The PDK used here is ASAP7 with modified .lib files: the timing, capacitance and power values were changed, while the .lef, .gds and wire RC files are unchanged. All results below are for the modified .lib, and differ from what the original PDK gives.

--- src/rtl/config_loader_pkg.sv ---
// Shared types and sizing helpers for the fabric configuration loader.
package config_loader_pkg;

  typedef enum logic [2:0] {
    S_IDLE,
    S_MAGIC,
    S_BYTE,
    S_SHIFT,
    S_CHECK,
    S_DONE,
    S_ERROR
  } state_t;

  localparam logic [7:0] MAGIC_DEFAULT = 8'hA5;

  function automatic int payload_bytes(input int chain_length);
    return (chain_length + 7) / 8;
  endfunction

  // Bits actually shifted from the final payload byte; a full byte when the chain is a multiple of 8.
  function automatic int last_bits(input int chain_length);
    return ((chain_length % 8) == 0) ? 8 : (chain_length % 8);
  endfunction

endpackage

--- src/rtl/config_loader.sv ---
// Bitstream writer for the fabric config chain: checks magic and XOR checksum,
// shifts the payload LSB-first and holds the fabric in reset until a verified load.
module config_loader
  import config_loader_pkg::*;
#(
  parameter int         CHAIN_LENGTH = 20,
  parameter logic [7:0] MAGIC        = MAGIC_DEFAULT
) (
  input  logic       clock,
  input  logic       nreset,
  input  logic       start,
  input  logic [7:0] in_data,
  input  logic       in_valid,
  output logic       in_ready,
  output logic       cfg_shift_en,
  output logic       cfg_shift_data,
  output logic       fabric_nreset,
  output logic       fabric_enable,
  output logic       done,
  output logic       error
);

  localparam int         RW       = $clog2(CHAIN_LENGTH + 1);
  localparam logic [3:0] LAST_CNT = 4'(last_bits(CHAIN_LENGTH));

  state_t          state;
  state_t          next;
  logic [7:0]      sreg;
  logic [7:0]      csum;
  logic [3:0]      cnt;
  logic [RW-1:0]   rem;
  logic            accept;
  logic            final_byte;

  assign accept     = in_valid & in_ready;
  assign final_byte = (32'(rem) <= 32'd8);

  always_ff @(posedge clock) begin
    if (!nreset) state <= S_IDLE;
    else         state <= next;
  end

  always_comb begin
    next = state;
    case (state)
      S_IDLE:  if (start) next = S_MAGIC;
      S_MAGIC: if (accept) next = (in_data == MAGIC) ? S_BYTE : S_ERROR;
      S_BYTE:  if (accept) next = S_SHIFT;
      S_SHIFT: if (cnt == 4'd1) next = (rem == RW'(1)) ? S_CHECK : S_BYTE;
      S_CHECK: if (accept) next = (in_data == csum) ? S_DONE : S_ERROR;
      S_DONE:  if (start) next = S_MAGIC;
      S_ERROR: if (start) next = S_MAGIC;
      default: next = S_IDLE;
    endcase
  end

  always_comb begin
    in_ready       = 1'b0;
    cfg_shift_en   = 1'b0;
    cfg_shift_data = 1'b0;
    fabric_nreset  = 1'b0;
    fabric_enable  = 1'b0;
    done           = 1'b0;
    error          = 1'b0;
    case (state)
      S_MAGIC, S_BYTE, S_CHECK: in_ready = 1'b1;
      S_SHIFT: begin
        cfg_shift_en   = 1'b1;
        cfg_shift_data = sreg[0];
      end
      S_DONE: begin
        done          = 1'b1;
        fabric_nreset = 1'b1;
        fabric_enable = 1'b1;
      end
      S_ERROR: error = 1'b1;
      default: ;
    endcase
  end

  // Serialiser: byte register, per-byte bit count and chain-wide remaining count.
  always_ff @(posedge clock) begin
    if (!nreset) begin
      sreg <= '0;
      csum <= '0;
      cnt  <= '0;
      rem  <= '0;
    end else begin
      case (state)
        S_MAGIC: if (accept && in_data == MAGIC) begin
          csum <= '0;
          rem  <= RW'(CHAIN_LENGTH);
        end
        S_BYTE: if (accept) begin
          sreg <= in_data;
          csum <= csum ^ in_data;
          cnt  <= final_byte ? LAST_CNT : 4'd8;
        end
        S_SHIFT: begin
          sreg <= {1'b0, sreg[7:1]};
          cnt  <= cnt - 4'd1;
          rem  <= rem - RW'(1);
        end
        default: ;
      endcase
    end
  end

endmodule

--- config.mk ---
export PLATFORM = asap7
export DESIGN_NAME = config_loader
export DESIGN_NICKNAME = d
export VERILOG_FILES = /design/src/rtl/config_loader_pkg.sv /design/src/rtl/config_loader.sv
export SDC_FILE = /design/constraint.sdc
export NUM_CORES = 1
export LEC_CHECK = 0
export BC_NLDM_LIB_FILES = /design/modified/asap7sc7p5t_AO_RVT_FF_nldm_211120.lib /design/modified/asap7sc7p5t_INVBUF_RVT_FF_nldm_220122.lib /design/modified/asap7sc7p5t_OA_RVT_FF_nldm_211120.lib /design/modified/asap7sc7p5t_SIMPLE_RVT_FF_nldm_211120.lib /design/modified/asap7sc7p5t_SEQ_RVT_FF_nldm_220123.lib
export BUFFER_PORTS_ARGS = -buffer_cell BUFx2_ASAP7_75t_R
export CELL_PAD_IN_SITES_DETAIL_PLACEMENT = 0
export CELL_PAD_IN_SITES_GLOBAL_PLACEMENT = 2
export CORE_UTILIZATION = 42
export CORNER = BC
export CTS_BUF_LIST = BUFx16f_ASAP7_75t_R
export DETAILED_ROUTE_END_ITERATION = 12
export GPL_TIMING_DRIVEN = 0
export PLACE_DENSITY = 0.86
export SKIP_CTS_REPAIR_TIMING = 1
export SKIP_LAST_GASP = 1
export SYNTH_ARGS = -nofsm -noshare
export SYNTH_HDL_FRONTEND = slang
export SYNTH_SLANG_ARGS = --single-unit
--- constraint.sdc ---
# times in ps, capacitances in fF
create_clock -name clock -period 260 [get_ports clock]
set_clock_uncertainty 10 [all_clocks]
set_input_delay 13 -clock clock [delete_from_list [all_inputs] [get_ports clock]]
set_output_delay 13 -clock clock [all_outputs]
set_load 5 [all_outputs]
--- asap7_excerpts/config.mk ---
# Some lines of asap7/config.mk
# The design's config.mk overrides what is set with ?=.
export DONT_USE_CELLS          = *x1p*_ASAP7* *xp*_ASAP7*
export DONT_USE_CELLS          += SDF* ICG*
export IO_PLACER_H             ?= M4
export IO_PLACER_V             ?= M5
export PLACE_DENSITY ?= 0.60
export MIN_ROUTING_LAYER       ?= M2
export MIN_CLK_ROUTING_LAYER   ?= M4
export MAX_ROUTING_LAYER       ?= M7
--- asap7_excerpts/tech.lef ---
# Some lines of asap7/lef/asap7_tech_1x_201209.lef
LAYER M1
  TYPE ROUTING ;
  DIRECTION VERTICAL ;
  PITCH 0.036 ;
  WIDTH 0.018 ;
END M1
LAYER M2
  TYPE ROUTING ;
  DIRECTION HORIZONTAL ;
  WIDTH 0.018 ;
  PITCH 0.045 0.036 ;
END M2
LAYER M3
  TYPE ROUTING ;
  DIRECTION VERTICAL ;
  PITCH 0.036 ;
  WIDTH 0.018 ;
END M3
LAYER M4
  TYPE ROUTING ;
  DIRECTION HORIZONTAL ;
  PITCH 0.048 ;
  WIDTH 0.024 ;
END M4
LAYER M5
  TYPE ROUTING ;
  DIRECTION VERTICAL ;
  PITCH 0.048 ;
  WIDTH 0.024 ;
END M5
LAYER M6
  TYPE ROUTING ;
  DIRECTION HORIZONTAL ;
  PITCH 0.064 ;
  WIDTH 0.032 ;
END M6
LAYER M7
  TYPE ROUTING ;
  DIRECTION VERTICAL ;
  PITCH 0.064 ;
  WIDTH 0.032 ;
  TYPE ROUTING ;
  DIRECTION VERTICAL ;
END M7
# Some lines of asap7/lef/asap7sc7p5t_28_R_1x_220121a.lef
SITE asap7sc7p5t
  CLASS CORE ;
  SIZE 0.054 BY 0.270 ;
END asap7sc7p5t
--- asap7_excerpts/setRC.tcl ---
# Some lines of asap7/setRC.tcl
# Resistance in kohm and capacitance in fF, per um of wire. Final timing uses extracted values instead.
set_layer_rc -layer M2 -resistance 4.62311E-02 -capacitance 1.84542E-01
set_layer_rc -layer M3 -resistance 3.63251E-02 -capacitance 1.53955E-01
set_layer_rc -layer M4 -resistance 2.03083E-02 -capacitance 1.89434E-01
set_layer_rc -layer M5 -resistance 1.93005E-02 -capacitance 1.71593E-01
set_layer_rc -layer M6 -resistance 1.18619E-02 -capacitance 1.76146E-01
set_layer_rc -layer M7 -resistance 1.25311E-02 -capacitance 1.47030E-01
set_wire_rc -signal -resistance 3.23151E-02 -capacitance 1.73323E-01
set_wire_rc -clock -resistance 5.13971E-02 -capacitance 1.44549E-01
--- asap7_excerpts/modified/cells.lib ---
/* modified .lib: these are not the original PDK's values */
/* An excerpt, not the whole library; the values are the modified ones that the flow read. It holds,
   for a selection of cell families, the type with the most instances after synthesis of the first
   run. It also covers part of the worst setup path after layout of the first run. Some of that
   path's arcs have their delay table, with only the index points near the path's slews and loads.
   Where several tables fit an arc's edges, the slowest sets its delay; tables that set no delay on
   this path are left out. The other tables are samples, cut to their first index points. All files
   have the units and conditions of the first. Everything else is left out. */
/* /design/modified/asap7sc7p5t_AO_RVT_FF_nldm_211120.lib (modified) */
library (asap7sc7p5t_AO_RVT_FF_nldm_211120) {
  delay_model : table_lookup;
  capacitive_load_unit (1,ff);
  leakage_power_unit : "1pW";
  time_unit : "1ps";
  voltage_unit : "1V";
  nom_voltage : 0.77;
  lu_table_template (delay_template_7x7_x1) {
    variable_1 : input_net_transition;
    variable_2 : total_output_net_capacitance;
  }
  power_lut_template (power_template_7x7_x1) {
    variable_1 : input_transition_time;
    variable_2 : total_output_net_capacitance;
  }
  cell (AO21x1_ASAP7_75t_R) {
    area : 0.08748;
    leakage_power () {
      value : 131.224;
    }
    pin (Y) {
      direction : output;
      function : "(A1 * A2) + (B)";
      internal_power () {
        related_pin : "B";
        when : "(!A1 * !A2)";
        rise_power (power_template_7x7_x1) {
          index_1 ("5, 10, 20");
          index_2 ("0.72, 1.44");
          values ( \
            "0.102142, 0.106947", \
            "0.0972372, 0.101191", \
            "0.0943656, 0.0979498" \
          );
        }
      }
    }
    pin (A1) {
      direction : input;
      capacitance : 0.682009;
      rise_capacitance : 0.682009;
      fall_capacitance : 0.672757;
    }
    pin (A2) {
      direction : input;
      capacitance : 0.69759;
      rise_capacitance : 0.69759;
      fall_capacitance : 0.697401;
    }
    pin (B) {
      direction : input;
      capacitance : 0.697909;
      rise_capacitance : 0.6895;
      fall_capacitance : 0.697909;
    }
  }
  cell (AO22x1_ASAP7_75t_R) {
    area : 0.13122;
    pin (Y) {
      direction : output;
      function : "(A1 * A2) + (B1 * B2)";
      timing () {
        related_pin : "B1";
        timing_sense : positive_unate;
        timing_type : combinational;
        when : "(!A1 * A2 * B2)";
        cell_fall (delay_template_7x7_x1) {
          index_1 ("5, 10");
          index_2 ("0.72, 1.44");
          values ( \
            "10.9207, 12.3656", \
            "11.775, 13.217" \
          );
        }
      }
    }
    pin (A1) {
      direction : input;
      capacitance : 0.456633;
      rise_capacitance : 0.456633;
      fall_capacitance : 0.456376;
    }
    pin (A2) {
      direction : input;
      capacitance : 0.496202;
      rise_capacitance : 0.490111;
      fall_capacitance : 0.496202;
    }
    pin (B1) {
      direction : input;
      capacitance : 0.483435;
      rise_capacitance : 0.483435;
      fall_capacitance : 0.477723;
    }
    pin (B2) {
      direction : input;
      capacitance : 0.512742;
      rise_capacitance : 0.512742;
      fall_capacitance : 0.512107;
    }
  }
}
/* /design/modified/asap7sc7p5t_INVBUF_RVT_FF_nldm_220122.lib (modified) */
library (asap7sc7p5t_INVBUF_RVT_FF_nldm_211120) {
  lu_table_template (delay_template_7x7_x1) {
    variable_1 : input_net_transition;
    variable_2 : total_output_net_capacitance;
  }
  cell (BUFx2_ASAP7_75t_R) {
    area : 0.0729;
    leakage_power () {
      value : 126.989;
    }
    pin (Y) {
      direction : output;
      function : "A";
      timing () {
        related_pin : "A";
        timing_sense : positive_unate;
        timing_type : combinational;
        cell_fall (delay_template_7x7_x1) {
          index_1 ("5, 10");
          index_2 ("2.88, 5.76");
          values ( \
            "15.1373, 18.8384", \
            "16.7277, 20.4004" \
          );
        }
      }
    }
    pin (A) {
      direction : input;
      capacitance : 0.617435;
      rise_capacitance : 0.617435;
      fall_capacitance : 0.617075;
    }
  }
  cell (INVx1_ASAP7_75t_R) {
    area : 0.04374;
    leakage_power () {
      value : 49.5766;
    }
    pin (Y) {
      direction : output;
      function : "!A";
      timing () {
        related_pin : "A";
        timing_sense : negative_unate;
        timing_type : combinational;
        cell_fall (delay_template_7x7_x1) {
          index_1 ("20, 40, 80");
          index_2 ("2.88, 5.76, 11.52");
          values ( \
            "9.33329, 13.812, 22.383", \
            "12.1513, 17.7124, 26.5895", \
            "15.6137, 23.1575, 34.4727" \
          );
        }
      }
    }
    pin (A) {
      direction : input;
      capacitance : 0.895668;
      rise_capacitance : 0.895618;
      fall_capacitance : 0.895668;
    }
  }
}
/* /design/modified/asap7sc7p5t_OA_RVT_FF_nldm_211120.lib (modified) */
library (asap7sc7p5t_OA_RVT_FF_nldm_211120) {
  lu_table_template (delay_template_7x7_x1) {
    variable_1 : input_net_transition;
    variable_2 : total_output_net_capacitance;
  }
  power_lut_template (power_template_7x7_x1) {
    variable_1 : input_transition_time;
    variable_2 : total_output_net_capacitance;
  }
  cell (OA211x2_ASAP7_75t_R) {
    area : 0.11664;
    leakage_power () {
      value : 231.826;
    }
    pin (Y) {
      direction : output;
      function : "(A1 * B * C) + (A2 * B * C)";
      timing () {
        related_pin : "A1";
        timing_sense : positive_unate;
        timing_type : combinational;
        cell_rise (delay_template_7x7_x1) {
          index_1 ("5, 10");
          index_2 ("1.44, 2.88");
          values ( \
            "12.7769, 14.6807", \
            "13.7139, 15.5546" \
          );
        }
      }
      internal_power () {
        related_pin : "C";
        when : "(!A1 * A2 * B)";
        rise_power (power_template_7x7_x1) {
          index_1 ("5, 10, 20");
          index_2 ("1.44, 2.88, 5.76");
          values ( \
            "0.304757, 0.312724, 0.324987", \
            "0.301931, 0.309629, 0.321997", \
            "0.298423, 0.304926, 0.308719" \
          );
        }
      }
    }
    pin (A1) {
      direction : input;
      capacitance : 0.497873;
      rise_capacitance : 0.493708;
      fall_capacitance : 0.497873;
    }
    pin (A2) {
      direction : input;
      capacitance : 0.524785;
      rise_capacitance : 0.524462;
      fall_capacitance : 0.524785;
    }
    pin (B) {
      direction : input;
      capacitance : 0.402056;
      rise_capacitance : 0.402056;
      fall_capacitance : 0.395868;
    }
    pin (C) {
      direction : input;
      capacitance : 0.41148;
      rise_capacitance : 0.41148;
      fall_capacitance : 0.404011;
    }
  }
}
/* /design/modified/asap7sc7p5t_SIMPLE_RVT_FF_nldm_211120.lib (modified) */
library (asap7sc7p5t_SIMPLE_RVT_FF_nldm_250407) {
  lu_table_template (delay_template_7x7) {
    variable_1 : input_net_transition;
    variable_2 : total_output_net_capacitance;
  }
  cell (AND2x2_ASAP7_75t_R) {
    area : 0.08748;
    pin (Y) {
      direction : output;
      function : "(A * B)";
      timing () {
        related_pin : "B";
        timing_sense : positive_unate;
        timing_type : combinational;
        cell_fall (delay_template_7x7) {
          index_1 ("10, 20, 40");
          index_2 ("1.44, 2.88, 5.76");
          values ( \
            "16.3501, 18.7056, 22.7207", \
            "19.7081, 22.0476, 26.0803", \
            "24.7586, 27.246, 31.3806" \
          );
        }
      }
    }
    pin (A) {
      direction : input;
      capacitance : 0.542906;
      rise_capacitance : 0.542906;
      fall_capacitance : 0.532067;
    }
    pin (B) {
      direction : input;
      capacitance : 0.553931;
      rise_capacitance : 0.553093;
      fall_capacitance : 0.553931;
    }
  }
  cell (AND3x1_ASAP7_75t_R) {
    area : 0.08748;
    cell_leakage_power : 136.702;
    leakage_power () {
      value : 136.702;
    }
    pin (Y) {
      direction : output;
      function : "(A * B * C)";
    }
    pin (A) {
      direction : input;
      capacitance : 0.627189;
      rise_capacitance : 0.626325;
      fall_capacitance : 0.627189;
    }
    pin (B) {
      direction : input;
      capacitance : 0.587949;
      rise_capacitance : 0.587949;
      fall_capacitance : 0.577225;
    }
    pin (C) {
      direction : input;
      capacitance : 0.6196;
      rise_capacitance : 0.6196;
      fall_capacitance : 0.608139;
    }
  }
  cell (NAND2x1_ASAP7_75t_R) {
    area : 0.08748;
    cell_leakage_power : 140.934;
    leakage_power () {
      value : 140.934;
    }
    pin (Y) {
      direction : output;
      function : "(!A) + (!B)";
      timing () {
        related_pin : "A";
        timing_sense : negative_unate;
        timing_type : combinational;
        cell_rise (delay_template_7x7) {
          index_1 ("5, 10, 20");
          index_2 ("0.72, 1.44");
          values ( \
            "8.99573, 11.3184", \
            "10.897, 13.2335", \
            "14.2614, 17.0414" \
          );
        }
      }
    }
    pin (A) {
      direction : input;
      capacitance : 1.08977;
      rise_capacitance : 1.08977;
      fall_capacitance : 1.05576;
    }
    pin (B) {
      direction : input;
      capacitance : 1.09136;
      rise_capacitance : 1.08973;
      fall_capacitance : 1.09136;
    }
  }
  cell (NOR2x1_ASAP7_75t_R) {
    area : 0.08748;
    cell_leakage_power : 81.195;
    leakage_power () {
      value : 81.195;
    }
    pin (Y) {
      direction : output;
      function : "(!A * !B)";
      timing () {
        related_pin : "A";
        timing_sense : negative_unate;
        timing_type : combinational;
        cell_rise (delay_template_7x7) {
          index_1 ("5, 10");
          index_2 ("0.72, 1.44");
          values ( \
            "4.66781, 5.96741", \
            "5.50625, 6.84733" \
          );
        }
      }
    }
    pin (A) {
      direction : input;
      capacitance : 1.14391;
      rise_capacitance : 1.10539;
      fall_capacitance : 1.14391;
    }
    pin (B) {
      direction : input;
      capacitance : 1.1594;
      rise_capacitance : 1.1594;
      fall_capacitance : 1.15734;
    }
  }
  cell (OR2x2_ASAP7_75t_R) {
    area : 0.08748;
    pin (Y) {
      direction : output;
      function : "(A) + (B)";
      timing () {
        related_pin : "B";
        timing_sense : positive_unate;
        timing_type : combinational;
        cell_fall (delay_template_7x7) {
          index_1 ("5, 10");
          index_2 ("1.44, 2.88");
          values ( \
            "13.4668, 15.498", \
            "14.704, 16.7389" \
          );
        }
      }
    }
    pin (A) {
      direction : input;
      capacitance : 0.648754;
      rise_capacitance : 0.634507;
      fall_capacitance : 0.648754;
    }
    pin (B) {
      direction : input;
      capacitance : 0.646407;
      rise_capacitance : 0.646407;
      fall_capacitance : 0.645762;
    }
  }
  cell (OR4x1_ASAP7_75t_R) {
    area : 0.10206;
    cell_leakage_power : 89.46;
    leakage_power () {
      value : 89.46;
    }
    pin (Y) {
      direction : output;
      function : "(A) + (B) + (C) + (D)";
    }
    pin (A) {
      direction : input;
      capacitance : 0.742331;
      rise_capacitance : 0.742331;
      fall_capacitance : 0.740579;
    }
    pin (B) {
      direction : input;
      capacitance : 0.693419;
      rise_capacitance : 0.680423;
      fall_capacitance : 0.693419;
    }
    pin (C) {
      direction : input;
      capacitance : 0.691937;
      rise_capacitance : 0.677623;
      fall_capacitance : 0.691937;
    }
    pin (D) {
      direction : input;
      capacitance : 0.712401;
      rise_capacitance : 0.696837;
      fall_capacitance : 0.712401;
    }
  }
  cell (XNOR2x2_ASAP7_75t_R) {
    area : 0.16038;
    cell_leakage_power : 245.44;
    leakage_power () {
      value : 245.44;
    }
    pin (Y) {
      direction : output;
      function : "(A * B) + (!A * !B)";
      timing () {
        related_pin : "A";
        timing_sense : non_unate;
        timing_type : combinational;
        cell_rise (delay_template_7x7) {
          index_1 ("5, 10");
          index_2 ("1.44, 2.88, 5.76");
          values ( \
            "21.9794, 24.3829, 28.6979", \
            "23.2041, 25.6133, 29.924" \
          );
        }
      }
    }
    pin (A) {
      direction : input;
      capacitance : 1.22293;
      rise_capacitance : 1.21569;
      fall_capacitance : 1.22293;
    }
    pin (B) {
      direction : input;
      capacitance : 1.1462;
      rise_capacitance : 1.1462;
      fall_capacitance : 1.03759;
    }
  }
}
/* /design/modified/asap7sc7p5t_SEQ_RVT_FF_nldm_220123.lib (modified) */
library (asap7sc7p5t_SEQ_RVT_FF_nldm_220123) {
  lu_table_template (delay_template_7x7) {
    variable_1 : input_net_transition;
    variable_2 : total_output_net_capacitance;
  }
  power_lut_template (passive_power_template_7x1) {
    variable_1 : input_transition_time;
  }
  cell (DFFHQNx1_ASAP7_75t_R) {
    area : 0.2916;
    leakage_power () {
      value : 313.452;
    }
    pin (QN) {
      direction : output;
      function : "IQN";
      timing () {
        related_pin : "CLK";
        timing_sense : non_unate;
        timing_type : rising_edge;
        cell_rise (delay_template_7x7) {
          index_1 ("5, 10, 20, 40");
          index_2 ("2.88, 5.76");
          values ( \
            "26.7957, 32.5392", \
            "27.7655, 33.5219", \
            "29.4025, 35.1469", \
            "31.7398, 37.4836" \
          );
        }
      }
    }
    pin (CLK) {
      direction : input;
      capacitance : 0.553331;
      rise_capacitance : 0.548496;
      fall_capacitance : 0.553331;
      internal_power () {
        when : "(!D * !QN)";
        fall_power (passive_power_template_7x1) {
          index_1 ("5, 10, 20");
          values ( \
            "1.02921, 1.0209, 1.01351" \
          );
        }
      }
    }
    pin (D) {
      direction : input;
      capacitance : 0.658631;
      rise_capacitance : 0.658631;
      fall_capacitance : 0.656411;
    }
    ff (IQN,IQNN) {
      clocked_on : "CLK";
      next_state : "!D";
    }
  }
}
Results with the modified .lib:
## Cells and area after synthesis of the first run, for the excerpt's cell types

Cells by type:

| cell type | number | area of all instances (um2) |
|---|---|---|
| AO21x1 | 30 | 2.624 |
| INVx1 | 29 | 1.268 |
| DFFHQNx1 | 28 | 8.165 |
| OA211x2 | 22 | 2.566 |
| NAND2x1 | 9 | 0.787 |
| XNOR2x2 | 8 | 1.283 |
| AND3x1 | 8 | 0.700 |
| NOR2x1 | 8 | 0.700 |
| BUFx2 | 8 | 0.583 |
| OR4x1 | 6 | 0.612 |
| AND2x2 | 4 | 0.350 |
| OR2x2 | 3 | 0.262 |
| AO22x1 | 2 | 0.262 |
| types not in the excerpt (20) | 51 | 6.619 |
| total | 216 | 26.783 |

## Cell delays on the worst setup path of the routed design of the first run

With extracted wires. A load is pins plus wire; the timer also models wire resistance, so a delay can differ from the table's value at that load.

| start of the path | value |
|---|---|
| path kind | reg2out |
| clock arrival at the launching flip-flop | 28.4 ps |

Arc by arc:

| cell type | arc | edge in and out | input wire delay (ps) | input transition (ps) | fanout | load capacitance (fF) | cell delay (ps) | output arrival (ps) |
|---|---|---|---|---|---|---|---|---|
| DFFHQNx1 | CLK -> QN | rise -> rise | 0.0 | 10.1 | 3 | 4.08 | 30.1 | 58.5 |
| BUFx2 | A -> Y | rise -> rise | 0.1 | 21.2 | 10 | 8.17 | 25.8 | 84.5 |
| INVx1 | A -> Y | rise -> fall | 0.9 | 27.7 | 5 | 3.57 | 11.5 | 96.9 |
| AND2x2 | B -> Y | fall -> fall | 0.2 | 15.6 | 2 | 1.32 | 18.0 | 115.1 |
| OR2x2 | B -> Y | fall -> fall | 0.1 | 7.4 | 1 | 0.55 | 12.8 | 128.0 |
| AO22x1 | B1 -> Y | fall -> fall | 0.0 | 4.8 | 1 | 0.86 | 11.1 | 139.1 |
| BUFx2 | A -> Y | fall -> fall | 0.1 | 5.4 | 1 | 5.20 | 17.9 | 157.2 |

| end of the path | value |
|---|---|
| data arrival time | 157.7 ps |
| data required time | 237.0 ps |
| slack | 79.3 ps |

Results with the modified .lib:
==> results of run 1 <==
-- metrics by stage --
step / area (sq um) / std cells / hold WS [ps] / utilization [%] / setup slack, ps
after floorplan: 26.78 / 216 / 13.28 / - / 108.0
after global placement: 29.71 / 291 / 14.01 / 47.81 / 100.4
after detailed placement: 29.71 / 291 / 14.09 / 47.81 / 100.8
after CTS: 30.75 / 295 / -3.987 / 49.47 / 78.66
after global routing: 30.82 / 296 / 1.630 / 49.59 / 74.13
final: 30.82 / 296 / 1.394 / 49.59 / 79.30
-- power by group --
part	internal, uW	switching [uW]	total [uW]	leakage (uW)
sequential	320	40.8	361	0.00954
clock	122	67.2	189	0.00150
combinational	211	195	406	0.0236
-- worst paths after layout --
kind | from | end | slack, ps
max | state[2] | in_ready | 79
min | nreset | rem[2] | 1
max reg2reg | state[1] | csum[5] | 100
min reg2reg | sreg[1] | sreg[1] | 14
-- synth_stat cells (3+ instances only) --
library cell	count
AND3x1	8
DFFHQNx1	28
OA21x2	17
OAI21x1	3
OR4x1	6
BUFx2	8
OA211x2	22
XNOR2x2	8
NAND2x1	9
NOR2x1	8
AOI211x1	8
AND2x2	4
AOI21x1	3
INVx1	29
AO21x1	30
OR2x2	3
-- area by class of cell --
class                           count  area (sq um)  area share (%)
Buffer                             12         1.079           3.500
Clock buffer                        3        0.9623           3.122
Sequential cell                    28         8.165           26.49
Inverter                           31         1.400           4.541
Timing Repair Buffer               18         1.312           4.257
Tap cell                           58         1.691           5.487
Clock inverter                      1       0.07290          0.2365
Multi-Input combinational cell    145         16.14           52.37
-- routing by layer --
layer / vias to the layer above / wire length, um / track usage (%)
M7: - / 0 / 0
M6: 0 / 0 / 0
M5: 0 / 15 / 2.099
M4: 13 / 27 / 1.438
M3: 73 / 236 / 12.13
M2: 1086 / 248 / 17.24
M1: 805 / - / -
-- registers in the layout (all words and copies together) (netlist names) --
signal  cells
state       3
cnt         4
sreg        8
csum        8
rem         5
-- logic make-up after synthesis --
| family | count (synthesis) | synth area share, % |
|---|---|---|
| compound gates | 88 | 36.85 |
| xor+xnor | 9 | 5.444 |
| flops | 28 | 30.48 |
| buf+inv | 43 | 9.254 |
| simple gates | 48 | 17.96 |
==> impl_metrics.csv, run 1 <==
group,metric,value,unit
timing,fmax,5534,MHz
clocking,clkTransAtPathRegs,10,ps
global_route,grt_max_degree,17,
floorplan,die_w,9.985,um
pwr,power_leakage,0.03463,uW
job,maxCapViolations,0,
pwr,max-vdd-ir-drop,6257,uV
global_route,grt_usage,6.750,%
yosys,synthArstFlopShare,0,%
critical_path,required,237,ps
floorplan,die_h,9.985,um
critical_path,arrival,158,ps
layout,final_cell_mix,"AO21x1, INVx1, DFFHQNx1",
yosys,synthCells,216,
floorplan,start_util,43.09,%
layout,drive_gt1_share,40.34,%
timing,setup_tns,0,ps
critical_path,cp.depth,6,
placed_design,dp_hpwl,386.6,um
hold_path,min_path_cells,2,
clocking,clock_sinks,28,
critical_path,slowest_stage,"DFFHQNx1",
critical_path,path_common_cell,"BUFx2",
clocking,root_buffer,"BUFx16f",
drt,drt_wl_total,528,um
clocking,clk_path_buf_depth,2,
floorplan,row_count,29,
global_route,overflow,0,
global_route,grt_pass1_wl,859,um
layout,synthToLayoutAreaGrowth,15.08,%
critical_path,critical_path_class,"flop to primary output",
critical_path,crit_buf_inv,3,
floorplan,ios,19,
layout,layout.nets,251,
pwr,p_total,955.3,uW
layout,antenna_cells,0,
yosys,avgSynthCellArea,0.1240,sq um
critical_path,ff2ff_path_depth,7,
run_status,status,"completed",
hold_path,hp-class,"input port to flop",
timing,slew_viol_final,0,
timing,min_period_over_period,69.50,%
placed_design,gp_congestion,0.5285,
yosys,ys_seq_area_share,30.48,%
drt,drt-wirelength-per-cell,1.784,um
global_route,first_global_vias,1774,
critical_path,cp_max_fo,10,
pwr,p_per_area,30990,mW/mm^2
yosys,yosys_warnings,1,
yosys,ys_seq_elements,28,
timing,max-slew-margin-rel,84.77,%
yosys,netlist.area_leader.share,30.48,%
drt,drt_iter0_markers,31,
timing,setup_viol,0,
floorplan,core-area,62.15,sq um
placed_design,portBuffers,17,
yosys,synth_area,26.78,sq um
layout,n_fill_cell,355,
timing,worst_slew_pin_slew,48.73,ps
timing,rsz0062_at_grt,"false",
critical_path,critPathMaxStageDelay,30,ps
critical_path,start_kind,"flop",
critical_path,crit_path_cell_trace,"BUFx2 > INVx1 > AND2x2 > OR2x2 > AO22x1 > BUFx2",
clocking,clock_latency,29,ps
clocking,cts_buffers,3,
yosys,yosysUniqueCellTypes,33,
yosys,synthTopCellsByArea,"DFFHQNx1, AO21x1, OA211x2",
critical_path,cp-end-kind,"primary output",
clocking,cts_tree,"built",
drt,ant_nets,0,
yosys,synth_top_cell_by_area,"DFFHQNx1",
drt,drc,0,
timing,layout_min_cycle_time,180.7,ps
yosys,synth_ff_type,"DFFHQNx1",
critical_path,cp_top_family,"buffers and inverters",
timing,finalHoldViolCount,0,
drt,drt_pass1_iterations,3,
clocking,cts.htree.levels,1,
drt,vias,1977,
drt,detail_route.vias_per_cell,6.679,
layout,final_common_cell,"AO21x1",
floorplan,dieArea,99.70,sq um
yosys,synthesis.nets,228,
No activity file was read; power rests on OpenSTA's default activity.
==> inputs of run 2 (changes only) <==
--- a/config.mk
+++ b/config.mk
@@ -9,12 +9,12 @@
 export BUFFER_PORTS_ARGS = -buffer_cell BUFx2_ASAP7_75t_R
 export CELL_PAD_IN_SITES_DETAIL_PLACEMENT = 0
 export CELL_PAD_IN_SITES_GLOBAL_PLACEMENT = 2
-export CORE_UTILIZATION = 42
+export CORE_UTILIZATION = 35
 export CORNER = BC
 export CTS_BUF_LIST = BUFx16f_ASAP7_75t_R
 export DETAILED_ROUTE_END_ITERATION = 12
 export GPL_TIMING_DRIVEN = 0
-export PLACE_DENSITY = 0.86
+export PLACE_DENSITY = 0.76
 export SKIP_CTS_REPAIR_TIMING = 1
 export SKIP_LAST_GASP = 1
 export SYNTH_ARGS = -nofsm -noshare
==> constraint.sdc (replaced) <==
# times in ps, capacitances in fF
create_clock -name clock -period 160 [get_ports clock]
set_clock_uncertainty 10 [all_clocks]
set_input_delay 8 -clock clock [delete_from_list [all_inputs] [get_ports clock]]
set_output_delay 8 -clock clock [all_outputs]
set_load 5 [all_outputs]
Results with the modified .lib:
==> impl_metrics.csv, run 2 (synthesis gave the netlist of run 1 again) <==
group,metric,value,unit
run_status,status,"complete, but fails checks",
run_status,violations,"negative hold slack",
global_route,grt_usage,6.098,%
pwr,comb_power_share,45.2,%
layout,synthToLayoutAreaGrowth,21.40,%
pwr,pwr-share-seq,36.2,%
floorplan,die_w,10.75,um
pwr,intPower,1120,uW
critical_path,regToRegEndpoint,"state[0]",
global_route,grt_max_degree,16,
layout,n_fill_cell,413,
hold_path,hold_start,"in_data[1]",
drt,wl_m3,251,um
drt,drc,0,
clocking,clock_sinks,28,
layout,multiInputGateArea,16.37,sq um
critical_path,r2r-start,"state[0]",
pwr,max-vdd-ir-drop,9428,uV
floorplan,ios,19,
critical_path,critical_path_class,"flop to primary output",
clocking,clkTransAtPathRegs,10,ps
drt,drt_iter0_markers,37,
floorplan,die_h,10.75,um
critical_path,ff2ff_path_depth,9,
placed_design,dp_hpwl,402.4,um
global_route,grt_pass1_wl,877,um
pwr,p_clk_share,18.6,%
layout,final_common_cell,"AO21x1",
drt,drt-wirelength-per-cell,1.762,um
job,maxCapViolations,0,
floorplan,start_util,35.66,%
layout,reg.largest.list,"csum (8), sreg (8), rem (5)",
clocking,clk_path_buf_depth,2,
hold_path,worstHoldEndpoint,"csum[1]",
timing,setup_viol,0,
drt,ant_nets,0,
pwr,power_leakage,0.03713,uW
timing,finalHoldViolCount,1,
global_route,overflow,0,
pwr,p_total,1628,uW
timing,max-slew-margin-rel,84.59,%
timing,worst_slew_pin_slew,49.31,ps
placed_design,portBuffers,17,
layout,antenna_cells,0,
floorplan,core-area,75.12,sq um
placed_design,gp_congestion,0.5135,
timing,fin_ws,0.8017,ps
placed_design,post-place-ws,-0.2801,ps
drt,drt_wl_total,555,um
clocking,cts.htree.levels,1,
timing,rsz0062_at_grt,"true",
drt,detail_route.vias_per_cell,6.327,
floorplan,row_count,32,
drt,wl_m4,34,um
layout,layout.nets,264,
timing,fmax,6281,MHz
layout,final_cell_mix,"AO21x1, INVx1, BUFx2",
drt,routedLengthm2,258,um
floorplan,dieArea,115.5,sq um
timing,slew_viol_final,0,
layout,drive_gt1_share,45.02,%
critical_path,cp-end-kind,"primary output",
critical_path,required,142,ps
hold_path,hp-class,"input port to flop",
hold_path,min_path_cells,3,
layout,ff_latch_area,8.194,sq um
pwr,p_per_area,50060,mW/mm^2
pwr,p_switching,507.8,uW
clocking,cts_buffers,3,
timing,min_period_over_period,99.50,%
drt,vias,1993,
critical_path,rrSetupSlack,3,ps
timing,whs,-0.09789,ps
critical_path,arrival,141,ps
drt,drt_pass1_iterations,3,
timing,layout_min_cycle_time,159.2,ps
pwr,swShare,31.20,%
global_route,first_global_vias,1833,
critical_path,cp_max_fo,7,
clocking,cts_tree,"built",
clocking,root_buffer,"BUFx16f",
clocking,clock_latency,30,ps
drt,top_layer_used,"M5",
critical_path,start_kind,"flop",
-- run 2: worst max-delay path by stage --
stage                  start  depth (start not counted)        to
floorplan           state[0]                          7  state[0]
global placement    state[1]                          7   csum[5]
detailed placement  state[1]                          7   csum[5]
CTS                 state[2]                          6  in_ready
global route        state[0]                          6  in_ready
finish              state[0]                          6  in_ready
-- run 2: per-layer routing --
layer / vias up / GRT usage (%)
M2: 1075 / 14.89
M3: 73 / 11.53
M6: 0 / 0
M1: 831 / -
M7: - / 0
M5: 0 / 1.640
M4: 14 / 1.650
-- run 2: stage by stage --
step | TNS, ps | util (%) | hold slack (ps) | area [sq um] | std cells
floorplan | 0 | - | 11.47 | 26.78 | 216
global placement | -0.6788 | 39.79 | 13.98 | 29.89 | 297
detailed placement | -0.2801 | 39.79 | 13.98 | 29.89 | 297
CTS | -57.80 | 41.13 | -9.406 | 30.90 | 301
global route | -5.661 | 43.28 | 0.08289 | 32.51 | 315
finish | 0 | 43.28 | -0.09789 | 32.51 | 315
-- run 2: power groups by stage --
stage / Combinational, uW / Sequential (uW) / Clock (uW)
after floorplan: 586 / 591 / 0
after global placement: 659 / 598 / 0
after detailed placement: 660 / 597 / 0
after CTS: 661 / 587 / 305
after global routing: 766 / 592 / 313
final: 736 / 588 / 303
-- run 2: critical path: stages (launching register included) --
cell and delay (ps):
DFFHQNx1 30, BUFx6f 18, INVx3 7, AND2x4 16, OR2x2 13, AO22x1 13, BUFx6f 13
-- run 2: final cells by class --
class / count / share of cell area (%)
Multi-Input combinational cell: 145 / 50.36
Sequential cell: 28 / 25.20
Timing Repair Buffer: 31 / 7.534
Tap cell: 64 / 5.740
Inverter: 31 / 4.395
Buffer: 12 / 3.677
Clock buffer: 3 / 2.960
Clock inverter: 1 / 0.1345
